This design was run with modified .lib files in place of the original ASAP7 PDK's. Gate delays, capacitances and power were changed (see the excerpt below), so these are not the results of the original ASAP7. The PDK's .lef, .gds and wire RC files are unchanged.

--- config.mk ---
export PLATFORM = asap7
export DESIGN_NAME = seg7_mmio_ctrl
export DESIGN_NICKNAME = d
export VERILOG_FILES = /design/src/rtl/skylark_seg7_pkg.sv /design/src/rtl/seg7_bin2bcd.sv /design/src/rtl/seg7_mmio_ctrl.sv
export SDC_FILE = /design/constraint.sdc
export NUM_CORES = 1
export LEC_CHECK = 0
export BUFFER_PORTS_ARGS = -buffer_cell BUFx2_ASAP7_75t_R
export CAP_MARGIN = 20
export CORE_UTILIZATION = 25
export CORNER = TC
export DETAILED_ROUTE_END_ITERATION = 8
export PLACE_DENSITY = 0.4
export REMOVE_ABC_BUFFERS = 1
export SYNTH_ARGS = -nofsm -noshare
export SYNTH_HDL_FRONTEND = slang
export SYNTH_SLANG_ARGS = --single-unit
export TC_NLDM_LIB_FILES = /design/modified/asap7sc7p5t_AO_RVT_TT_nldm_211120.lib /design/modified/asap7sc7p5t_INVBUF_RVT_TT_nldm_220122.lib /design/modified/asap7sc7p5t_OA_RVT_TT_nldm_211120.lib /design/modified/asap7sc7p5t_SIMPLE_RVT_TT_nldm_211120.lib /design/modified/asap7sc7p5t_SEQ_RVT_TT_nldm_220123.lib
--- constraint.sdc ---
# times in ps, capacitances in fF
create_clock -name clk -period 900 [get_ports clk]
set_clock_uncertainty 10 [all_clocks]
set_input_delay 90 -clock clk [delete_from_list [all_inputs] [get_ports clk]]
set_output_delay 90 -clock clk [all_outputs]
set_load 3 [all_outputs]
--- src/rtl/skylark_seg7_pkg.sv ---
// Shared register map, segment encodings and digit-code type for the 7-segment display controller.
package skylark_seg7_pkg;

  localparam logic [1:0] REG_VALUE  = 2'd0;
  localparam logic [1:0] REG_CTRL   = 2'd1;
  localparam logic [1:0] REG_DPMASK = 2'd2;
  localparam logic [1:0] REG_STATUS = 2'd3;

  localparam int CTRL_EN   = 0;
  localparam int CTRL_DEC  = 1;
  localparam int CTRL_LZB  = 2;
  localparam int STAT_BUSY = 0;
  localparam int STAT_OVF  = 1;

  localparam logic [6:0] SEG_DASH  = 7'b0111111;
  localparam logic [6:0] SEG_BLANK = 7'h7F;

  // Active-low GFEDCBA patterns, index 15 first so SEG_HEX[n] is glyph n.
  localparam logic [15:0][6:0] SEG_HEX = {
    7'h0E, 7'h06, 7'h21, 7'h46, 7'h03, 7'h08, 7'h10, 7'h00,
    7'h78, 7'h02, 7'h12, 7'h19, 7'h30, 7'h24, 7'h79, 7'h40
  };

  typedef struct packed {
    logic       blank;
    logic       dash;
    logic [3:0] val;
  } digit_t;

  function automatic logic [6:0] seg_encode(input digit_t d);
    if (d.blank)     return SEG_BLANK;
    else if (d.dash) return SEG_DASH;
    else             return SEG_HEX[d.val];
  endfunction

endpackage

--- src/rtl/seg7_bin2bcd.sv ---
// Sequential double-dabble: 32-bit binary to 10 BCD digits, one bit per cycle, 32 busy cycles.
// done is asserted during the last busy cycle with bcd already holding the final result.
module seg7_bin2bcd (
  input  logic        clk,
  input  logic        reset_n,
  input  logic        start,
  input  logic [31:0] bin,
  output logic        busy,
  output logic        done,
  output logic [39:0] bcd
);

  logic [31:0] sh_q;
  logic [38:0] acc_q;
  logic [4:0]  cnt_q;
  logic        busy_q;
  logic [35:0] adj;

  // The top digit of a 32-bit value never exceeds 4, so it needs no add-3 stage and its MSB stays zero.
  always_comb begin
    adj = '0;
    for (int i = 0; i < 9; i++) begin
      adj[4*i +: 4] = (acc_q[4*i +: 4] >= 4'd5) ? acc_q[4*i +: 4] + 4'd3 : acc_q[4*i +: 4];
    end
  end

  assign bcd  = {acc_q[38:36], adj, sh_q[31]};
  assign busy = busy_q;
  assign done = busy_q & (cnt_q == 5'd31) & ~start;

  always_ff @(posedge clk or negedge reset_n) begin
    if (!reset_n) begin
      sh_q   <= '0;
      acc_q  <= '0;
      cnt_q  <= '0;
      busy_q <= 1'b0;
    end else if (start) begin
      sh_q   <= bin;
      acc_q  <= '0;
      cnt_q  <= '0;
      busy_q <= 1'b1;
    end else if (busy_q) begin
      acc_q <= bcd[38:0];
      sh_q  <= {sh_q[30:0], 1'b0};
      cnt_q <= cnt_q + 5'd1;
      if (cnt_q == 5'd31) busy_q <= 1'b0;
    end
  end

endmodule

--- src/rtl/seg7_mmio_ctrl.sv ---
// Memory-mapped multi-digit 7-segment controller: hex or decimal (double-dabble) display with scan.
// Shadow loads one edge after a VALUE/CTRL write (hex) or when BUSY falls (decimal); outputs registered.
module seg7_mmio_ctrl
  import skylark_seg7_pkg::*;
#(
  parameter int NUM_DIGITS  = 4,
  parameter int REFRESH_DIV = 262144
) (
  input  logic                  clk,
  input  logic                  reset_n,
  input  logic                  sel,
  input  logic                  we,
  input  logic [1:0]            addr,
  input  logic [31:0]           wdata,
  output logic [31:0]           rdata,
  output logic [NUM_DIGITS-1:0] an,
  output logic [6:0]            seg,
  output logic                  dp
);

  localparam int DIV_W = $clog2(REFRESH_DIV);
  localparam int IDX_W = (NUM_DIGITS > 1) ? $clog2(NUM_DIGITS) : 1;

  logic [31:0]           value_q;
  logic                  en_q, dec_q, lzb_q;
  logic [NUM_DIGITS-1:0] dpmask_q;
  logic                  upd_q;
  logic                  ovf_q;
  digit_t [NUM_DIGITS-1:0] shadow_q, load_dig;
  logic                  load_ovf, conv_ovf, zero_above;
  logic [DIV_W-1:0]      div_q;
  logic [IDX_W-1:0]      idx_q;
  logic                  conv_busy, conv_done;
  logic [39:0]           conv_bcd;
  digit_t                cur;
  logic                  lit;
  logic                  wr;

  assign wr = sel & we;

  seg7_bin2bcd u_bin2bcd (
    .clk    (clk),
    .reset_n(reset_n),
    .start  (upd_q & dec_q),
    .bin    (value_q),
    .busy   (conv_busy),
    .done   (conv_done),
    .bcd    (conv_bcd)
  );

  always_comb begin
    rdata = '0;
    if (sel) begin
      case (addr)
        REG_VALUE:  rdata = value_q;
        REG_CTRL:   rdata[2:0] = {lzb_q, dec_q, en_q};
        REG_DPMASK: rdata[NUM_DIGITS-1:0] = dpmask_q;
        default:    rdata[1:0] = {ovf_q, conv_busy};
      endcase
    end
  end

  // Candidate shadow contents from whichever source the current mode selects.
  always_comb begin
    conv_ovf = 1'b0;
    for (int i = NUM_DIGITS; i < 10; i++) begin
      conv_ovf = conv_ovf | (conv_bcd[4*i +: 4] != 4'd0);
    end
    load_ovf = dec_q & conv_ovf;
    load_dig = '0;
    for (int i = 0; i < NUM_DIGITS; i++) begin
      load_dig[i].val  = dec_q ? conv_bcd[4*i +: 4] : value_q[4*i +: 4];
      load_dig[i].dash = load_ovf;
    end
    zero_above = 1'b1;
    for (int i = NUM_DIGITS - 1; i >= 1; i--) begin
      zero_above         = zero_above & (load_dig[i].val == 4'd0);
      load_dig[i].blank  = lzb_q & ~load_ovf & zero_above;
    end
  end

  always_ff @(posedge clk or negedge reset_n) begin
    if (!reset_n) begin
      value_q  <= '0;
      en_q     <= 1'b1;
      dec_q    <= 1'b0;
      lzb_q    <= 1'b0;
      dpmask_q <= '0;
      upd_q    <= 1'b0;
      shadow_q <= '0;
      ovf_q    <= 1'b0;
    end else begin
      if (wr) begin
        case (addr)
          REG_VALUE:  value_q <= wdata;
          REG_CTRL: begin
            en_q  <= wdata[CTRL_EN];
            dec_q <= wdata[CTRL_DEC];
            lzb_q <= wdata[CTRL_LZB];
          end
          REG_DPMASK: dpmask_q <= wdata[NUM_DIGITS-1:0];
          default: ;
        endcase
      end
      upd_q <= wr & ((addr == REG_VALUE) | (addr == REG_CTRL));
      if ((upd_q & ~dec_q) | (conv_done & dec_q)) begin
        shadow_q <= load_dig;
        ovf_q    <= load_ovf;
      end
    end
  end

  always_ff @(posedge clk or negedge reset_n) begin
    if (!reset_n) begin
      div_q <= '0;
      idx_q <= '0;
    end else if (div_q == DIV_W'(REFRESH_DIV - 1)) begin
      div_q <= '0;
      idx_q <= (idx_q == IDX_W'(NUM_DIGITS - 1)) ? '0 : idx_q + IDX_W'(1);
    end else begin
      div_q <= div_q + DIV_W'(1);
    end
  end

  assign cur = shadow_q[idx_q];
  assign lit = en_q & ~cur.blank;

  always_ff @(posedge clk or negedge reset_n) begin
    if (!reset_n) begin
      an  <= '1;
      seg <= SEG_BLANK;
      dp  <= 1'b1;
    end else begin
      an  <= lit ? ~(NUM_DIGITS'(1) << idx_q) : '1;
      seg <= seg_encode(cur);
      dp  <= lit ? ~dpmask_q[idx_q] : 1'b1;
    end
  end

endmodule

--- asap7_excerpts/config.mk ---
# From asap7/config.mk (excerpt)
# The design's config.mk overrides what is set with ?=.
export DONT_USE_CELLS          = *x1p*_ASAP7* *xp*_ASAP7*
export DONT_USE_CELLS          += SDF* ICG*
export PLACE_DENSITY ?= 0.60
export MIN_ROUTING_LAYER       ?= M2
export MIN_CLK_ROUTING_LAYER   ?= M4
export MAX_ROUTING_LAYER       ?= M7
--- asap7_excerpts/tech.lef ---
# From asap7/lef/asap7_tech_1x_201209.lef (excerpt)
LAYER M1
  TYPE ROUTING ;
  DIRECTION VERTICAL ;
  PITCH 0.036 ;
  WIDTH 0.018 ;
END M1
LAYER M2
  TYPE ROUTING ;
  DIRECTION HORIZONTAL ;
  WIDTH 0.018 ;
  PITCH 0.045 0.036 ;
END M2
LAYER M3
  TYPE ROUTING ;
  DIRECTION VERTICAL ;
  PITCH 0.036 ;
  WIDTH 0.018 ;
END M3
LAYER M4
  TYPE ROUTING ;
  DIRECTION HORIZONTAL ;
  PITCH 0.048 ;
  WIDTH 0.024 ;
END M4
LAYER M5
  TYPE ROUTING ;
  DIRECTION VERTICAL ;
  PITCH 0.048 ;
  WIDTH 0.024 ;
END M5
LAYER M6
  TYPE ROUTING ;
  DIRECTION HORIZONTAL ;
  PITCH 0.064 ;
  WIDTH 0.032 ;
END M6
LAYER M7
  TYPE ROUTING ;
  DIRECTION VERTICAL ;
  PITCH 0.064 ;
  WIDTH 0.032 ;
  TYPE ROUTING ;
  DIRECTION VERTICAL ;
END M7
# From asap7/lef/asap7sc7p5t_28_R_1x_220121a.lef (excerpt)
SITE asap7sc7p5t
  CLASS CORE ;
  SIZE 0.054 BY 0.270 ;
END asap7sc7p5t
--- asap7_excerpts/setRC.tcl ---
# From asap7/setRC.tcl (excerpt)
# kohm/um and fF/um, for estimates until the routed wires are extracted.
set_layer_rc -layer M2 -resistance 4.62311E-02 -capacitance 1.84542E-01
set_layer_rc -layer M3 -resistance 3.63251E-02 -capacitance 1.53955E-01
set_layer_rc -layer M4 -resistance 2.03083E-02 -capacitance 1.89434E-01
set_layer_rc -layer M5 -resistance 1.93005E-02 -capacitance 1.71593E-01
set_layer_rc -layer M6 -resistance 1.18619E-02 -capacitance 1.76146E-01
set_layer_rc -layer M7 -resistance 1.25311E-02 -capacitance 1.47030E-01
set_wire_rc -signal -resistance 3.23151E-02 -capacitance 1.73323E-01
set_wire_rc -clock -resistance 5.13971E-02 -capacitance 1.44549E-01
--- asap7_excerpts/modified/cells.lib ---
/* modified .lib: these are not the original PDK's values */
/* Excerpt of the modified library that the flow read. Cells: for some kinds of gate, the type with
   the most instances after synthesis of the first run. Some cells of the worst setup path after
   synthesis of the first run are included. Some of that path's arcs have their delay table, with
   only the index points near the path's slews and loads. Of an arc's conditions, only those that
   set its delay on the path are kept. Further tables are examples, with their first few index
   points only. All files have the units and conditions of the first. Other cells, attributes and
   tables are omitted. */
/* /design/modified/asap7sc7p5t_AO_RVT_TT_nldm_211120.lib (modified) */
library (asap7sc7p5t_AO_RVT_TT_nldm_211120) {
  delay_model : table_lookup;
  capacitive_load_unit (1,ff);
  leakage_power_unit : "1pW";
  time_unit : "1ps";
  voltage_unit : "1V";
  nom_voltage : 0.7;
  lu_table_template (delay_template_7x7_x1) {
    variable_1 : input_net_transition;
    variable_2 : total_output_net_capacitance;
  }
  power_lut_template (power_template_7x7_x1) {
    variable_1 : input_transition_time;
    variable_2 : total_output_net_capacitance;
  }
  cell (AO21x1_ASAP7_75t_R) {
    area : 0.08748;
    leakage_power () {
      value : 89.7864;
    }
    pin (Y) {
      direction : output;
      function : "(A1 * A2) + (B)";
      internal_power () {
        related_pin : "B";
        when : "(!A1 * !A2)";
        rise_power (power_template_7x7_x1) {
          index_1 ("5, 10");
          index_2 ("0.72, 1.44");
          values ( \
            "0.0727718, 0.0756907", \
            "0.0697766, 0.0725306" \
          );
        }
      }
    }
    pin (A1) {
      direction : input;
      capacitance : 0.550465;
    }
    pin (A2) {
      direction : input;
      capacitance : 0.56432;
    }
    pin (B) {
      direction : input;
      capacitance : 0.56503;
    }
  }
  cell (AO221x1_ASAP7_75t_R) {
    area : 0.1458;
    pin (Y) {
      direction : output;
      function : "(A1 * A2) + (B1 * B2) + (C)";
      timing () {
        related_pin : "B1";
        timing_sense : positive_unate;
        timing_type : combinational;
        when : "(A1 * !A2 * B2 * !C)";
        cell_rise (delay_template_7x7_x1) {
          index_1 ("5, 10, 20");
          index_2 ("0.72, 1.44, 2.88");
          values ( \
            "41.4889, 48.2429, 59.8738", \
            "44.062, 50.8032, 62.4301", \
            "49.799, 56.5142, 68.1428" \
          );
        }
      }
    }
    pin (A1) {
      direction : input;
      capacitance : 0.467191;
    }
    pin (A2) {
      direction : input;
      capacitance : 0.43323;
    }
    pin (B1) {
      direction : input;
      capacitance : 0.512658;
    }
    pin (B2) {
      direction : input;
      capacitance : 0.480104;
    }
    pin (C) {
      direction : input;
      capacitance : 0.476841;
    }
  }
}
/* /design/modified/asap7sc7p5t_INVBUF_RVT_TT_nldm_220122.lib (modified) */
library (asap7sc7p5t_INVBUF_RVT_TT_nldm_211120) {
  lu_table_template (delay_template_7x7_x1) {
    variable_1 : input_net_transition;
    variable_2 : total_output_net_capacitance;
  }
  cell (BUFx2_ASAP7_75t_R) {
    area : 0.0729;
    leakage_power () {
      value : 91.4054;
    }
    pin (Y) {
      direction : output;
      function : "A";
    }
    pin (A) {
      direction : input;
      capacitance : 0.491537;
    }
  }
  cell (BUFx3_ASAP7_75t_R) {
    area : 0.08748;
    pin (Y) {
      direction : output;
      function : "A";
      timing () {
        related_pin : "A";
        timing_sense : positive_unate;
        timing_type : combinational;
        cell_fall (delay_template_7x7_x1) {
          index_1 ("20, 40");
          index_2 ("2.88, 5.76, 11.52");
          values ( \
            "44.1102, 50.9105, 62.7465", \
            "55.6148, 62.6406, 74.8298" \
          );
        }
      }
    }
    pin (A) {
      direction : input;
      capacitance : 0.579223;
    }
  }
  cell (INVx1_ASAP7_75t_R) {
    area : 0.04374;
    leakage_power () {
      value : 54.2283;
    }
    pin (Y) {
      direction : output;
      function : "!A";
      timing () {
        related_pin : "A";
        timing_sense : negative_unate;
        timing_type : combinational;
        cell_rise (delay_template_7x7_x1) {
          index_1 ("5, 10, 20");
          index_2 ("0.72, 1.44, 2.88");
          values ( \
            "10.637, 15.1555, 23.9863", \
            "13.397, 17.8885, 26.6619", \
            "17.8535, 23.5136, 32.5935" \
          );
        }
      }
    }
    pin (A) {
      direction : input;
      capacitance : 0.539337;
    }
  }
}
/* /design/modified/asap7sc7p5t_OA_RVT_TT_nldm_211120.lib (modified) */
library (asap7sc7p5t_OA_RVT_TT_nldm_211120) {
  lu_table_template (delay_template_7x7_x1) {
    variable_1 : input_net_transition;
    variable_2 : total_output_net_capacitance;
  }
  cell (OA211x2_ASAP7_75t_R) {
    area : 0.11664;
    leakage_power () {
      value : 123.588;
    }
    pin (Y) {
      direction : output;
      function : "(A1 * B * C) + (A2 * B * C)";
      timing () {
        related_pin : "A1";
        timing_sense : positive_unate;
        timing_type : combinational;
        cell_rise (delay_template_7x7_x1) {
          index_1 ("5, 10");
          index_2 ("1.44, 2.88");
          values ( \
            "31.78, 36.8377", \
            "33.4822, 38.5461" \
          );
        }
      }
    }
    pin (A1) {
      direction : input;
      capacitance : 0.375831;
    }
    pin (A2) {
      direction : input;
      capacitance : 0.398019;
    }
    pin (B) {
      direction : input;
      capacitance : 0.303235;
    }
    pin (C) {
      direction : input;
      capacitance : 0.31143;
    }
  }
}
/* /design/modified/asap7sc7p5t_SIMPLE_RVT_TT_nldm_211120.lib (modified) */
library (asap7sc7p5t_SIMPLE_RVT_TT_nldm_211120) {
  lu_table_template (delay_template_7x7_x1) {
    variable_1 : input_net_transition;
    variable_2 : total_output_net_capacitance;
  }
  power_lut_template (power_template_7x7_x1) {
    variable_1 : input_transition_time;
    variable_2 : total_output_net_capacitance;
  }
  cell (AND2x2_ASAP7_75t_R) {
    area : 0.08748;
    leakage_power () {
      value : 163.267;
    }
    pin (Y) {
      direction : output;
      function : "(A * B)";
      timing () {
        related_pin : "A";
        timing_sense : positive_unate;
        timing_type : combinational;
        cell_fall (delay_template_7x7_x1) {
          index_1 ("20, 40, 80");
          index_2 ("1.44, 2.88");
          values ( \
            "47.5347, 53.3539", \
            "59.9526, 65.9394", \
            "78.558, 84.9865" \
          );
        }
      }
    }
    pin (A) {
      direction : input;
      capacitance : 0.454326;
    }
    pin (B) {
      direction : input;
      capacitance : 0.494743;
    }
  }
  cell (MAJx2_ASAP7_75t_R) {
    area : 0.13122;
    leakage_power () {
      value : 131.749;
    }
    pin (Y) {
      direction : output;
      function : "(A * B) + (A * C) + (B * C)";
      timing () {
        related_pin : "A";
        timing_sense : positive_unate;
        timing_type : combinational;
        cell_rise (delay_template_7x7_x1) {
          index_1 ("5, 10");
          index_2 ("1.44, 2.88");
          values ( \
            "24.8594, 29.2706", \
            "26.5516, 30.9541" \
          );
        }
      }
    }
    pin (A) {
      direction : input;
      capacitance : 0.460166;
    }
    pin (B) {
      direction : input;
      capacitance : 0.868337;
    }
    pin (C) {
      direction : input;
      capacitance : 0.738438;
    }
  }
  cell (NAND2x1_ASAP7_75t_R) {
    area : 0.08748;
    leakage_power () {
      value : 61.1278;
    }
    pin (Y) {
      direction : output;
      function : "(!A) + (!B)";
      timing () {
        related_pin : "A";
        timing_sense : negative_unate;
        timing_type : combinational;
        cell_rise (delay_template_7x7_x1) {
          index_1 ("20, 40");
          index_2 ("1.44, 2.88, 5.76, 11.52");
          values ( \
            "37.1339, 48.6844, 71.394, 116.59", \
            "50.1342, 63.6475, 86.5688, 131.267" \
          );
        }
      }
    }
    pin (A) {
      direction : input;
      capacitance : 0.802048;
    }
    pin (B) {
      direction : input;
      capacitance : 0.802168;
    }
  }
  cell (NOR2x1_ASAP7_75t_R) {
    area : 0.08748;
    leakage_power () {
      value : 73.0359;
    }
    pin (Y) {
      direction : output;
      function : "(!A * !B)";
      timing () {
        related_pin : "A";
        timing_sense : negative_unate;
        timing_type : combinational;
        cell_rise (delay_template_7x7_x1) {
          index_1 ("5, 10");
          index_2 ("0.72, 1.44");
          values ( \
            "15.3836, 20.0341", \
            "17.8759, 22.563" \
          );
        }
      }
      internal_power () {
        related_pin : "B";
        rise_power (power_template_7x7_x1) {
          index_1 ("5, 10");
          index_2 ("0.72, 1.44");
          values ( \
            "0.161938, 0.165111", \
            "0.156803, 0.161687" \
          );
        }
      }
    }
    pin (A) {
      direction : input;
      capacitance : 0.720979;
    }
    pin (B) {
      direction : input;
      capacitance : 0.73237;
    }
  }
  cell (OR2x2_ASAP7_75t_R) {
    area : 0.08748;
    leakage_power () {
      value : 151.688;
    }
    pin (Y) {
      direction : output;
      function : "(A) + (B)";
      timing () {
        related_pin : "A";
        timing_sense : positive_unate;
        timing_type : combinational;
        cell_rise (delay_template_7x7_x1) {
          index_1 ("5, 10");
          index_2 ("1.44, 2.88");
          values ( \
            "23.9233, 28.2856", \
            "26.2044, 30.5873" \
          );
        }
      }
    }
    pin (A) {
      direction : input;
      capacitance : 0.410441;
    }
    pin (B) {
      direction : input;
      capacitance : 0.421819;
    }
  }
  cell (TIEHIx1_ASAP7_75t_R) {
    area : 0.04374;
    leakage_power () {
      value : 0.561173;
    }
    pin (H) {
      direction : output;
      function : "1";
    }
  }
  cell (XOR2x2_ASAP7_75t_R) {
    area : 0.16038;
    leakage_power () {
      value : 275.189;
    }
    pin (Y) {
      direction : output;
      function : "(A * !B) + (!A * B)";
      timing () {
        related_pin : "A";
        timing_sense : positive_unate;
        timing_type : combinational;
        when : "!B";
        cell_rise (delay_template_7x7_x1) {
          index_1 ("5, 10");
          index_2 ("1.44, 2.88");
          values ( \
            "35.6119, 41.6515", \
            "37.4768, 43.5123" \
          );
        }
      }
    }
    pin (A) {
      direction : input;
      capacitance : 0.718253;
    }
    pin (B) {
      direction : input;
      capacitance : 0.758184;
    }
  }
}
/* /design/modified/asap7sc7p5t_SEQ_RVT_TT_nldm_220123.lib (modified) */
library (asap7sc7p5t_SEQ_RVT_TT_nldm_220123) {
  lu_table_template (delay_template_7x7) {
    variable_1 : input_net_transition;
    variable_2 : total_output_net_capacitance;
  }
  power_lut_template (passive_power_template_7x1) {
    variable_1 : input_transition_time;
  }
  cell (DFFASRHQNx1_ASAP7_75t_R) {
    area : 0.37908;
    leakage_power () {
      value : 184.675;
    }
    pin (QN) {
      direction : output;
      function : "IQN";
      timing () {
        related_pin : "CLK";
        timing_sense : non_unate;
        timing_type : rising_edge;
        cell_fall (delay_template_7x7) {
          index_1 ("5, 10");
          index_2 ("1.44, 2.88");
          values ( \
            "68.0156, 78.6428", \
            "70.0337, 80.6661" \
          );
        }
      }
    }
    pin (CLK) {
      direction : input;
      capacitance : 0.453641;
      internal_power () {
        when : "(!D * !RESETN * !SETN * !QN)";
        rise_power (passive_power_template_7x1) {
          index_1 ("5, 10, 20");
          values ( \
            "0.248323, 0.24562, 0.241082" \
          );
        }
      }
    }
    pin (D) {
      direction : input;
      capacitance : 0.550445;
    }
    pin (RESETN) {
      direction : input;
      capacitance : 0.724994;
    }
    pin (SETN) {
      direction : input;
      capacitance : 1.05786;
    }
    ff (IQN,IQNN) {
      clear : "!SETN";
      clocked_on : "CLK";
      next_state : "!D";
      preset : "!RESETN";
    }
  }
}
# results with the modified .lib
== After elaboration in Yosys (flattened, before gate mapping) ==
Memories as Yosys holds them, arrays and structs flattened.
Cells that the tools add are included.

* Bitwise operators: 28
* Reduce and logical (&&, ||, !) cells: 14
* Eq/ne operators: 5
* Add/subtract/negate cells: 12
* $lt $le $gt $ge: 11
* Muxes and demuxes: 38
* Shift-type cells: 1

{| class="wikitable"
|+ Operators by type and width
! cell !! number
|-
| $mux 32 || 3
|-
| $mux 39 || 2
|-
| $mux 4 || 14
|-
| $add 4x2->4 const B || 9
|-
| $ge 4x3->1 const B || 9
|-
| $mux 28 || 1
|-
| $reduce_bool 4->1 || 6
|-
| $mux 7 || 3
|-
| $add 18x1->18 const B || 1
|-
| $eq 18x18->1 const B || 1
|-
| $mux 18 || 1
|-
| $and 1x1->1 || 15
|-
| $bmux 6 s2 || 1
|-
| $logic_not 4->1 || 3
|-
| $mux 5 || 2
|-
| $or 1x1->1 || 7
|-
| $mux 6 || 1
|-
| $pmux 2 s3 || 1
|-
| $reduce_and 2->1 || 3
|-
| $add 5x1->5 const B || 1
|-
| $eq 5x5->1 const B || 1
|-
| $lt 4x5->1 const B || 1
|-
| $mux 1 || 5
|-
| $not 1->1 || 5
|-
| other kinds (12) || 13
|}

* Output and inout bits: 44
* Logic and storage cells: 133
* Register bits after elaboration: 169
* Memories kept: 1
* Memory bits (read-only): 112
* Input bits: 38

{| class="wikitable"
|+ Memory list
! memory !! depth !! bits a word !! read ports !! clocked after Yosys merged registers in !! wr ports !! line !! RTL
|-
| (name not given) || 16 || 7 || 1 || 0 || 0 || skylark_seg7_pkg.sv:33 || <nowiki>else return SEG_HEX[d.val];</nowiki>
|}

== Depth between registers and ports, before layout ==
Gate-level depths: netlist of the first run.

* Word-level depth: 12
* Depth in mapped cells: 8

== Cells and area by module ==
Synthesis of the first run repeated with hierarchy kept, for this count alone.

* Cell total of the unflattened synthesis: 962
* Area total of the unflattened synthesis: 136.804 µm²

{| class="wikitable"
|+ By module, submodules not included
! module !! cells each !! area an instance (µm²) !! instances
|-
| seg7_mmio_ctrl || 502 || 70.567 || 1
|-
| seg7_bin2bcd || 460 || 66.237 || 1
|}

== Least setup slack after synthesis of the first run ==
Ideal clock, no wire load.

* Path type: flip-flop to flip-flop
* Start point: reg idx_q[0]
* End point: reg seg[0]
* Arrival time: 449.7 ps
* Library setup time: 32.6 ps
* Path slack: 407.7 ps
* Path buffers: 1
* Required time: 857.4 ps
* Cell stages (with the launch flop): 8
* Path through: DFFASRHQNx1 -> BUFx3 -> AND2x2 -> AO211x2 -> NAND2x1 -> AND3x1 -> AO21x1 -> AO221x1

* Cells in the longest elaborated chain, start to end: 6

{| class="wikitable"
|+ RTL lines
! element !! line !! RTL
|-
| start, declared || seg7_mmio_ctrl.sv:32 || <nowiki>logic [IDX_W-1:0] idx_q;</nowiki>
|-
| start signal, assigned || seg7_mmio_ctrl.sv:119 || <nowiki>idx_q <= (idx_q == IDX_W'(NUM_DIGITS - 1)) ? '0 : idx_q + IDX_W'(1);</nowiki>
|-
| $bmux 6 s2 * || seg7_mmio_ctrl.sv:125 || <nowiki>assign cur = shadow_q[idx_q];</nowiki>
|-
| $mux 6 (not written as such) * || seg7_mmio_ctrl.sv:125 ||
|-
| $mem_v2 16x7 || -- ||
|-
| $mux 7 (not written as such) || skylark_seg7_pkg.sv:33 ||
|-
| $mux 7 || skylark_seg7_pkg.sv:32 || <nowiki>else if (d.dash) return SEG_DASH;</nowiki>
|-
| $mux 7 * || skylark_seg7_pkg.sv:31 || <nowiki>if (d.blank) return SEG_BLANK;</nowiki>
|-
| end signal, assigned || seg7_mmio_ctrl.sv:135 || <nowiki>seg <= seg_encode(cur);</nowiki>
|-
| end, declared || seg7_mmio_ctrl.sv:17 || <nowiki>output logic [6:0] seg,</nowiki>
|}

Mark *: on every way between the ends. The rest lies on a longest branch, timed or not. The select of a mux whose other input is x is not followed.
A chain may end at the register's enable or synchronous reset.

== Worst setup path after layout of the first run ==
* Start point: reg u_bin2bcd.cnt_q[0]
* End point: reg shadow_q[11] (netlist name)

* Cells in the longest elaborated chain, start to end: 5

{| class="wikitable"
|+ RTL lines
! element !! line !! RTL
|-
| start, declared || seg7_bin2bcd.sv:15 || <nowiki>logic [4:0] cnt_q;</nowiki>
|-
| start signal, assigned || seg7_bin2bcd.sv:45 || <nowiki>cnt_q <= cnt_q + 5'd1;</nowiki>
|-
| $eq 5x5->1 || seg7_bin2bcd.sv:29 || <nowiki>assign done = busy_q & (cnt_q == 5'd31) & ~start;</nowiki>
|-
| $and 1x1->1 (2 in series) || seg7_bin2bcd.sv:29 ||
|-
| $and 1x1->1 || seg7_mmio_ctrl.sv:106 || <nowiki>if ((upd_q & ~dec_q) | (conv_done & dec_q)) begin</nowiki>
|-
| $or 1x1->1 || seg7_mmio_ctrl.sv:106 ||
|-
| end signal, assigned || seg7_mmio_ctrl.sv:107 || <nowiki>shadow_q <= load_dig;</nowiki>
|-
| end, declared || seg7_mmio_ctrl.sv:29 || <nowiki>digit_t [NUM_DIGITS-1:0] shadow_q, load_dig;</nowiki>
|}

Every way passes these cells.

== The excerpt's cells in the synthesized netlist of the first run ==
{| class="wikitable"
|+ Cells by type
! library cell !! number !! area (µm²)
|-
| DFFASRHQNx1 || 169 || 64.065
|-
| AO21x1 || 119 || 10.410
|-
| INVx1 || 104 || 4.549
|-
| NOR2x1 || 92 || 8.048
|-
| NAND2x1 || 88 || 7.698
|-
| OA211x2 || 67 || 7.815
|-
| BUFx2 || 64 || 4.666
|-
| AND2x2 || 42 || 3.674
|-
| OR2x2 || 34 || 2.974
|-
| XOR2x2 || 15 || 2.406
|-
| AO221x1 || 3 || 0.437
|-
| BUFx3 || 2 || 0.175
|-
| MAJx2 || 1 || 0.131
|-
| TIEHIx1 || 1 || 0.044
|-
| types not in the excerpt (19) || 177 || 20.587
|-
| total || 978 || 137.679
|}

== Worst setup path after synthesis of the first run, arc by arc ==
Ideal clock, no wire load.

* Path type: flip-flop to flip-flop
* Launch clock arrival: 0.0 ps

{| class="wikitable"
|+ Arc by arc
! library cell !! timing arc !! transitions !! slew at the input (ps) !! load capacitance (fF) !! cell delay (ps) !! arrival at the output (ps)
|-
| DFFASRHQNx1 || CLK to QN || rise to fall || 0.0 || 2.00 || 70.1 || 70.1
|-
| BUFx3 || A to Y || fall to fall || 37.2 || 5.70 || 60.9 || 131.0
|-
| AND2x2 || A to Y || fall to fall || 32.8 || 1.68 || 56.5 || 187.5
|-
| AO211x2 || B to Y || fall to fall || 21.2 || 1.77 || 51.3 || 238.8
|-
| NAND2x1 || A to Y || fall to rise || 22.8 || 4.39 || 62.7 || 301.5
|-
| AND3x1 || B to Y || rise to rise || 91.8 || 0.56 || 68.1 || 369.5
|-
| AO21x1 || B to Y || rise to rise || 24.7 || 0.51 || 33.4 || 403.0
|-
| AO221x1 || B1 to Y || rise to rise || 17.5 || 0.55 || 46.8 || 449.7
|}

* Arrival time: 449.7 ps
* Required time: 857.4 ps
* Path slack: 407.7 ps

# results with the modified .lib
==> results of run 1 <==
[per-stage QoR]
| step | cell area [µm²] | hold WS (ps) | util | TNS, ps |
|---|---|---|---|---|
| after floorplan | 140 | 48.8 | - | -3843 |
| after global placement | 152 | 57.9 | 0.280 | 0 |
| after detailed placement | 152 | 58.4 | 0.280 | 0 |
| after CTS | 166 | 6.50 | 0.305 | 0 |
| after global routing | 166 | 4.47 | 0.305 | 0 |
| final | 166 | 17.0 | 0.305 | 0 |
[power by group through the flow]
stage	logic [mW]	registers, mW	clock network [mW]
2_1_floorplan	0.295	0.353	0
3_3_place_gp	0.347	0.360	0
3_5_place_dp	0.348	0.360	0
4_1_cts	0.354	0.354	0.280
5_1_grt	0.378	0.360	0.288
6_report	0.350	0.353	0.273
[metal layers]
layer  global-route usage  vias up  share of wire
M6                      0        0              0
M3                  0.109      298           0.48
M4                 0.0213       60          0.054
M1                      -     3649              -
M5                 0.0152        0          0.025
M7                      0        -              0
M2                  0.136     5359           0.44
[area by class of cell]
class,instances,area (µm²)
multi-input cells,638,64.2
tie cells,169,7.39
clock inverters,7,0.948
fillers,2535,378
well taps,172,5.02
repair buffers,158,12.2
flip-flops and latches,169,64.1
inverters,104,4.58
clock buffers,25,7.84
[worst max-delay path, cell delays in order, from the launching register on]
cell,delay (ps)
DFFASRHQNx1,90
OR4x1,69
OR3x1,54
NOR2x1,27
AO21x1,132
INVx1,177
AO32x1,126
[flip-flops by register name, indices dropped and copies added, names as in the netlist, 5 cells and up]
| signal | flops |
|---|---|
| u_bin2bcd.acc_q | 39 |
| u_bin2bcd.sh_q | 32 |
| value_q | 32 |
| shadow_q | 20 |
| div_q | 18 |
| seg | 7 |
| u_bin2bcd.cnt_q | 5 |
[worst min-delay path by stage]
stage | startpoint | endpoint | slack (ps) | cells after the start
finish | wdata[0] | en_q$_DFFE_PN1P_ | 17 | 3
global route | wdata[0] | dpmask_q[0]$_DFFE_PN0P_ | 4 | 3
CTS | wdata[0] | en_q$_DFFE_PN1P_ | 6 | 3
detailed placement | div_q[0]$_DFF_PN0_ | div_q[0]$_DFF_PN0_ | 58 | 0
global placement | div_q[0]$_DFF_PN0_ | div_q[0]$_DFF_PN0_ | 58 | 0
floorplan | reset_n | an[0]$_DFF_PN1_ | 49 | 0
[cells in the mapped netlist, types with 4 or more instances]
cell type and number:
OA211x2 67, AO21x1 119, AND4x1 13, BUFx2 64, OR2x2 34, OR4x1 5
OA21x2 39, AOI211x1 9, AND3x1 16, AOI21x1 5, DFFASRHQNx1 169, XNOR2x2 10
AO211x2 4, OAI21x1 26, OAI22x1 4, INVx1 104, AO22x1 6, AND2x2 42
NAND2x1 88, XOR2x2 15, OR3x1 27, NOR2x1 92, OR5x1 4
[cells by family (layout without fill, tap and decap cells)]
group                      Yosys count  in the layout
xor gates and xnor gates            27             27
other                                1            169
AOI/OAI and AO/OA                  287            287
DFF                                169            169
buffers and inverters              170            294
adders and majority gates            1              1
and+or+nand+nor                    323            323
==> flow_metrics.tcl, run 1 <==
set metrics [dict create \
    r2r_cells 6 \
    status "completed" \
    track_usage 0.0573 \
    wl_m4_um 160 \
    power.net_switching_uw 351 \
    final_max_slew_viol_count 0 \
    core_um2 544 \
    fin_crit_ps 705 \
    seq_power_share 0.361 \
    p_leak_nw 87.2 \
    vias_per_cell 6.50 \
    holdCritPathClass "in2reg" \
    critPathLaunchType "flop" \
    drive_gt1_frac 0.320 \
    swShare 0.359 \
    io_buffers 81 \
    root_buffer "BUFx8" \
    final_cells 1442 \
    vias 9366 \
    syn2layout_area_growth_pct 20.7 \
    synth-async-reset-ratio 1.00 \
    tightest_slew_ps 250 \
    grt_max_degree 72 \
    crit_path_end "shadow_q[11]$_DFFE_PN0P_" \
    cts_hold_buf 66 \
    ys.warnings.count 1 \
    row_count 86 \
    die-area_um2 649 \
    yosys_most_used_dff "DFFASRHQNx1" \
    cts_buffers 17 \
    rsz0062_at_grt "false" \
    gr-total-overflow 0 \
    synthAdderAreaFrac 0.000953 \
    synth-xor-area-share 0.0317 \
    io_pins 82 \
    drt-total-wl_um 2960 \
    cts_tree "built" \
    fp.dieH_um 25.5 \
    synth-compound-area-share 0.225 \
    grt_pass1_vias 8679 \
    synth_top_area_cell "DFFASRHQNx1" \
    ctsHtreeMaxLevel 4 \
    first_iter_violations 268 \
    cp-end-kind "flop" \
    wl_m2_um 1300 \
    dp_hpwl_um 1970 \
    power.density_nw_per_um2 5870 \
    synth_cells 978 \
    clock_path_buffers 2 \
    period_share 0.783 \
    place_congestion 0.533 \
    crit_fanout 21 \
    required_ps 1032 \
    cts_sinks 169 \
    r2r_start "u_bin2bcd.cnt_q[0]$_DFFE_PN0P_" \
    synth_area_leaders "DFFASRHQNx1, AO21x1, NOR2x1" \
    synth_top_cell_area_share 0.465 \
    crit_type "reg2reg" \
    critPathLaunch "u_bin2bcd.cnt_q[0]$_DFFE_PN0P_" \
    initial_utilization 0.253 \
    ant_nets 0 \
    synthSimpleGateAreaFrac 0.209 \
    post-cts-setup-buffer-count 0 \
    setup_ws_ps 196 \
    dp.cells 1344 \
    clock_power_share 0.280 \
    finalSetupViolCount 0 \
    total_power_uw 976 \
    wl_m3_um 1420 \
    hold_viol 0 \
    drcViolationCount 0 \
    slew_headroom 0.219 \
    ir_worst_vdd_v 0.00156 \
    yosys.cell_types.count 33 \
    clock_latency_ps 159 \
    final_cell_mix "DFFASRHQNx1, TIEHIx1, BUFx2" \
    drv_cap 0 \
    fmax_mhz 1420 \
    synth_seq_area_share 0.465 \
    synth_comb_area_leader "compound AO/OA/AOI/OAI gates" \
    synth_area_um2 138 \
    syn_avg_cell_area_um2 0.141 \
    wl_per_cell_um 2.05 \
    regToRegSetupSlack_ps 196 \
    grt_pass1_wl_um 4640 \
    cp.arrival_ps 836 \
    final_nets 1295 \
    first_pass_iters 3 \
    die_w_um 25.5 \
    critical_path.reg2reg.endpoint "shadow_q[11]$_DFFE_PN0P_" \
    num_antenna_cells 0 \
    clk_pin_slew_ps 28 \
    pre_cts_ws_ps 195 \
    p_comb_frac 0.359 \
    internal_power_uw 625 \
    synth_seq_cells 169 \
]
Power figures use the tool's default switching activity.
==> run 2: changes to the inputs <==
--- a/config.mk
+++ b/config.mk
@@ -5,12 +5,13 @@
 export SDC_FILE = /design/constraint.sdc
 export NUM_CORES = 1
 export LEC_CHECK = 0
+export ABC_AREA = 1
 export BUFFER_PORTS_ARGS = -buffer_cell BUFx2_ASAP7_75t_R
 export CAP_MARGIN = 20
 export CORE_UTILIZATION = 25
 export CORNER = TC
 export DETAILED_ROUTE_END_ITERATION = 8
-export PLACE_DENSITY = 0.4
+export PLACE_DENSITY = 0.41
 export REMOVE_ABC_BUFFERS = 1
 export SYNTH_ARGS = -nofsm -noshare
 export SYNTH_HDL_FRONTEND = slang
==> constraint.sdc (replaced) <==
# times in ps, capacitances in fF
create_clock -name clk -period 630 [get_ports clk]
set_clock_uncertainty 10 [all_clocks]
set_input_delay 63 -clock clk [delete_from_list [all_inputs] [get_ports clk]]
set_output_delay 63 -clock clk [all_outputs]
set_load 3 [all_outputs]
# results with the modified .lib
==> run 2 against run 1 <==
Net effect:
- register-to-register slack got worse by 140 ps
- die area decreased by 4.1%
- combinational power increased by 20%
- wire length increased by 0.85%
- critical endpoint is now rdata[5]
- clock power increased by 25%
- count of clock-buffer cells in the layout decreased by 2
- design area decreased by 3.1%
- sequential power increased by 13%
- area after synthesis decreased by 4.5%
- core utilization increased by 0.49 points
- global-route usage increased by 0.32 points
- critical path type is now in2out
- sequential share of layout area increased by 1.2 points
==> flow_metrics.tcl, run 2 <==
set metrics [dict create \
    synthTopCellsByCount "DFFASRHQNx1, INVx1, AO21x1" \
    synth_top_cell_area_share 0.487 \
    synth_cells 935 \
    largest_registers "u_bin2bcd.acc_q x39, u_bin2bcd.sh_q x32, value_q x32" \
    synth-async-reset-ratio 1.00 \
    yosys_most_used_dff "DFFASRHQNx1" \
    slew_headroom 0.224 \
    holdCritPathClass "in2reg" \
    syn2layout_area_growth_pct 22.5 \
    finalSetupViolCount 0 \
    ctsHtreeMaxLevel 4 \
    clk_pin_slew_ps 26 \
    final_cell_mix "DFFASRHQNx1, TIEHIx1, INVx1" \
    grt_max_degree 45 \
    pre_cts_ws_ps 74.4 \
    io_buffers 81 \
    core_um2 519 \
    fp.dieH_um 24.9 \
    initial_utilization 0.253 \
    period_share 0.941 \
    num_antenna_cells 0 \
    ys.warnings.count 1 \
    p_leak_nw 88.5 \
    required_ps 557 \
    largest_reg_flops 39 \
    vias 9172 \
    wl_m4_um 152 \
    synth_seq_area_share 0.487 \
    finish.utilization 0.310 \
    drt-total-wl_um 2980 \
    critPathLaunchType "input port" \
    cts_tree "built" \
    first_iter_violations 141 \
    place_congestion 0.535 \
    die_w_um 24.9 \
    die-area_um2 622 \
    synth_seq_cells 169 \
    wl_per_cell_um 2.09 \
    tightest_slew_ps 248 \
    path_cells "BUFx2 > BUFx2 > NOR2x1 > BUFx3 > BUFx6f > AND3x1 > BUFx2" \
    dp_hpwl_um 2100 \
    clock_latency_ps 158 \
    first_pass_iters 3 \
    hold_viol 0 \
    clock_path_buffers 2 \
    synth_area_leaders "DFFASRHQNx1, OAI21x1, AO21x1" \
    synth_area_um2 132 \
    root_buffer "BUFx8" \
    ir_worst_vdd_v 0.00193 \
    ant_nets 0 \
    wl_m3_um 1480 \
    status "completed" \
    critPathLaunch "addr[1]" \
    place_area_um2 149 \
    cts_sinks 169 \
    drive_gt1_frac 0.228 \
    cts_buffers 17 \
    drv_cap 0 \
    crit_path_frequent_cell "BUFx2" \
    vias_per_cell 6.42 \
    cp-end-kind "primary output" \
    grt_pass1_wl_um 4650 \
    wl_m2_um 1290 \
    row_count 84 \
    holdPathStages 4 \
    rsz0062_at_grt "false" \
    syn_avg_cell_area_um2 0.141 \
    track_usage 0.0605 \
    fin_crit_ps 593 \
    fin_area_um2 161 \
    fmax_mhz 1690 \
    setup_ws_ps 37.2 \
    r2r_cells 6 \
    cp_slowest_cell "BUFx3" \
    yosys.cell_types.count 37 \
    drcViolationCount 0 \
    r2r_start "dec_q$_DFFE_PN0P_" \
    crit_type "in2out" \
    io_pins 82 \
    final_max_slew_viol_count 0 \
    total_power_mw 1.16 \
    power.density_nw_per_um2 7200 \
    hp-start "addr[1]" \
    yosysMostFrequentCell "DFFASRHQNx1" \
    grt_pass1_vias 8540 \
    critPathMaxStageDelay_ps 93 \
    synth_top_area_cell "DFFASRHQNx1" \
    final_nets 1286 \
    gr-total-overflow 0 \
    crit_fanout 32 \
    worst_hold_slack_ps 11.9 \
    regMostFlops "u_bin2bcd.acc_q" \
    cp.arrival_ps 520 \
]
[run 2: cell count changes in the layout (fill, tap and decap cells not counted), sizes merged, moves of 30 or more]
| cell | before | now |
|---|---|---|
| OA211 | 67 | 1 |
| OAI21 | 26 | 72 |
| INV | 110 | 182 |
| OR2 | 34 | 4 |
| AND3 | 16 | 80 |
| NAND2 | 88 | 29 |
[run 2: final cells by class]
type | count | area (µm²)
tie cells | 169 | 7.39
multi-input cells | 543 | 55.8
clock inverters | 8 | 0.744
flip-flops and latches | 169 | 64.1
fillers | 2469 | 358
well taps | 168 | 4.90
repair buffers | 174 | 13.7
clock buffers | 23 | 6.56
inverters | 174 | 7.99
[run 2: worst paths after layout]
path	slack (ps)	end
max reg2reg	58	shadow_q[9]$_DFFE_PN0P_
min	12	upd_q$_DFF_PN0_
min reg2reg	55	shadow_q[17]$_DFFE_PN0P_
max in group asynchronous	457	seg[5]$_DFF_PN1_
max	37	rdata[5]
min in group asynchronous	32	u_bin2bcd.acc_q[15]$_DFFE_PN0P_
[run 2: worst max-delay path: cells and delay by family]
family	cells	cell delay, ps
buffers and inverters	5	292
and+or+nand+nor	2	147
[run 2: through the flow]
stage	setup TNS [ps]	std cells
6_report	0	1428
5_1_grt	0	1428
4_1_cts	0	1425
3_5_place_dp	0	1328
3_3_place_gp	0	1328
2_1_floorplan	-8354	1055
[run 2: timing repair]
| item | CTS | global route |
|---|---|---|
| setup endpoints to repair | 0 | 1 |
| hold buffers | 66 | 0 |
| setup buffers | 0 | 3 |
| endpoints found under the hold margin | 84 | 0 |
[run 2: cells by family (layout without fill, tap and decap cells)]
family,count (synthesis),in the layout,synth area share
compound gates,268,268,0.224
xor+xnor,22,22,0.0268
buf+inv,222,379,0.0884
flops,169,169,0.487
other cells,1,169,0.000333
simple gates,253,253,0.173
[run 2: report_power, final]
part,total [mW],switching (mW),internal (mW),leakage (nW)
Sequential,0.398,0.0490,0.348,17.3
Combinational,0.420,0.266,0.154,63.3
Clock,0.342,0.136,0.206,7.83
Total,1.16,0.451,0.708,88.5
[run 2: routing by layer]
| metal | share of wire | vias up | global-route usage |
|---|---|---|---|
| M1 | - | 3560 | - |
| M7 | 0 | - | 0 |
| M2 | 0.43 | 5314 | 0.139 |
| M6 | 0 | 0 | 0 |
| M4 | 0.051 | 57 | 0.0230 |
| M3 | 0.50 | 241 | 0.119 |
| M5 | 0.021 | 0 | 0.0157 |
==> run 3: changes to the inputs <==
--- a/config.mk
+++ b/config.mk
@@ -8,10 +8,10 @@
 export ABC_AREA = 1
 export BUFFER_PORTS_ARGS = -buffer_cell BUFx2_ASAP7_75t_R
 export CAP_MARGIN = 20
-export CORE_UTILIZATION = 25
+export CORE_UTILIZATION = 55
 export CORNER = TC
 export DETAILED_ROUTE_END_ITERATION = 8
-export PLACE_DENSITY = 0.41
+export PLACE_DENSITY = 0.77
 export REMOVE_ABC_BUFFERS = 1
 export SYNTH_ARGS = -nofsm -noshare
 export SYNTH_HDL_FRONTEND = slang
# results with the modified .lib
==> run 3 against run 2 <==
Net effect:
- power decreased by 7.5%
- combinational power decreased by 2%
- register-to-register slack improved by 56 ps
- sequential share of layout area increased by 0.53 points
- global-route usage increased by 4.4 points
- via count increased by 3.7%
- largest power group unchanged
- highest routed layer unchanged
==> flow_metrics.tcl, run 3 (synthesized netlist as in run 2, its figures left out) <==
set metrics [dict create \
    status "completed" \
    required_ps 557 \
    largest_reg_flops 39 \
    cp.depth 5 \
    ctsHtreeMaxLevel 4 \
    rsz0062_at_grt "false" \
    row_count 56 \
    r2r_cells 7 \
    wl_per_cell_um 1.86 \
    drive_gt1_frac 0.227 \
    critPathTopFamily "buffers and inverters" \
    drv_cap 0 \
    final_nets 1283 \
    cp_slowest_cell "DFFASRHQNx1" \
    critical_path.reg2reg.endpoint "u_bin2bcd.sh_q[31]$_DFFE_PN0P_" \
    cp.arrival_ps 506 \
    largest_registers "u_bin2bcd.acc_q x39, u_bin2bcd.sh_q x32, value_q x32" \
    io_buffers 81 \
    fp.dieH_um 17.5 \
    pre_cts_ws_ps 133 \
    die-area_um2 305 \
    clk_pin_slew_ps 36 \
    final_max_slew_viol_count 0 \
    regMostFlops "u_bin2bcd.acc_q" \
    place_congestion 0.572 \
    cts_tree "built" \
    wl_m4_um 272 \
    critPathMaxStageDelay_ps 97 \
    root_buffer "BUFx4" \
    p_comb_frac 0.385 \
    hold_viol 0 \
    io_pins 82 \
    initial_utilization 0.565 \
    wl_m2_um 911 \
    gr-total-overflow 0 \
    setup_ws_ps 50.9 \
    die_w_um 17.5 \
    wl_m3_um 1330 \
    grt_max_degree 61 \
    num_antenna_cells 0 \
    clock_latency_ps 170 \
    setup_tns_ps 0 \
    total_power_mw 1.07 \
    fmax_mhz 1730 \
    fin_crit_ps 579 \
    dp_hpwl_um 1760 \
    internal_power_uw 620 \
    seq_power_share 0.371 \
    crit_type "reg2out" \
    core_um2 233 \
    vias_per_cell 6.94 \
    path_cells "INVx2 > AO21x1 > OAI21x1 > INVx1 > BUFx2" \
    cp-end-kind "primary output" \
    clock_path_buffers 2 \
    final_cell_mix "DFFASRHQNx1, TIEHIx1, INVx1" \
    finish.utilization 0.683 \
    worst_hold_slack_ps 7.82 \
    cts_buffers 17 \
    period_share 0.919 \
    vias 9513 \
    crit_fanout 20 \
    ant_nets 0 \
    swShare 0.422 \
    power.density_nw_per_um2 6750 \
    drt-total-wl_um 2550 \
    first_pass_iters 4 \
    fillers 1160 \
    ir_worst_vdd_v 0.00290 \
    place_area_um2 147 \
    drcViolationCount 0 \
    power.net_switching_uw 453 \
    fin_area_um2 159 \
    r2r_start "dec_q$_DFFE_PN0P_" \
    p_leak_nw 86.5 \
    tightest_slew_ps 186 \
    syn2layout_area_growth_pct 20.9 \
    critPathLaunchType "flop" \
    cts_sinks 169 \
    final_cells 1370 \
    clock_power_share 0.244 \
    grt_pass1_wl_um 4160 \
    dp.cells 1267 \
    regToRegSetupSlack_ps 114 \
    slew_headroom 0.417 \
    grt_pass1_vias 8604 \
    track_usage 0.104 \
    crit_buf_inv 3 \
    holdCritPathClass "in2async" \
    finalSetupViolCount 0 \
    first_iter_violations 235 \
]
## run 3: cell types whose count changed in the layout (fill, tap and decap cells not counted), moves of 2 or more
| cell | change |
|---|---|
| BUFx10 | +16 |
| INVx8 | +2 |
| INVx5 | -2 |
| INVx3 | -2 |
| CKINVDCx6p67 | +4 |
| BUFx3 | -9 |
| INVx4 | -2 |
| BUFx16f | -16 |
| BUFx24 | -2 |
| BUFx2 | +3 |
| CKINVDCx8 | +4 |
## run 3: area by class of cell
cell class / count / area (µm²) / share of cell area
clock buffer: 18 / 3.48 / 0.0219
clock inverter: 14 / 3.62 / 0.0227
inverter: 174 / 7.98 / 0.0502
multi-input combinational: 543 / 55.8 / 0.351
sequential: 169 / 64.1 / 0.403
tap: 112 / 3.27 / 0.0205
tie: 169 / 7.39 / 0.0465
timing repair buffer: 171 / 13.4 / 0.0844
## run 3: how the worst max path moves through the flow
stage	from	end	slack (ps)
floorplan	dec_q$_DFFE_PN0P_	u_bin2bcd.sh_q[0]$_DFFE_PN0P_	-179
global placement	dec_q$_DFFE_PN0P_	u_bin2bcd.sh_q[10]$_DFFE_PN0P_	139
detailed placement	dec_q$_DFFE_PN0P_	u_bin2bcd.sh_q[30]$_DFFE_PN0P_	133
CTS	dec_q$_DFFE_PN0P_	rdata[1]	51
global route	dec_q$_DFFE_PN0P_	rdata[1]	35
finish	dec_q$_DFFE_PN0P_	rdata[1]	51
## run 3: power by group through the flow
stage | logic [mW] | clock network [mW] | registers, mW
finish | 0.413 | 0.262 | 0.398
global route | 0.439 | 0.272 | 0.402
CTS | 0.410 | 0.263 | 0.397
detailed placement | 0.402 | 0 | 0.406
global placement | 0.398 | 0 | 0.405
floorplan | 0.320 | 0 | 0.399
## run 3: worst reg2reg max path, stage delays in order (launching register included)
cell and delay [ps]:
DFFASRHQNx1 99, NOR2x1 50, INVx2 43, NAND2x1 53, INVx2 51, BUFx6f 78, AO32x1 78, AO21x1 45
## run 3: timing repair
item	CTS	global route
endpoints found under the hold margin	100	0
setup buffers	0	0
endpoints found under the setup margin	0	0
hold buffers	71	0
## run 3: per-layer routing
| layer | track usage | part of all wire | vias up |
|---|---|---|---|
| M6 | 0 | 0 | 0 |
| M3 | 0.217 | 0.52 | 600 |
| M7 | 0 | 0 | - |
| M5 | 0.0182 | 0.017 | 0 |
| M1 | - | - | 3555 |
| M4 | 0.0319 | 0.11 | 58 |
| M2 | 0.242 | 0.36 | 5300 |
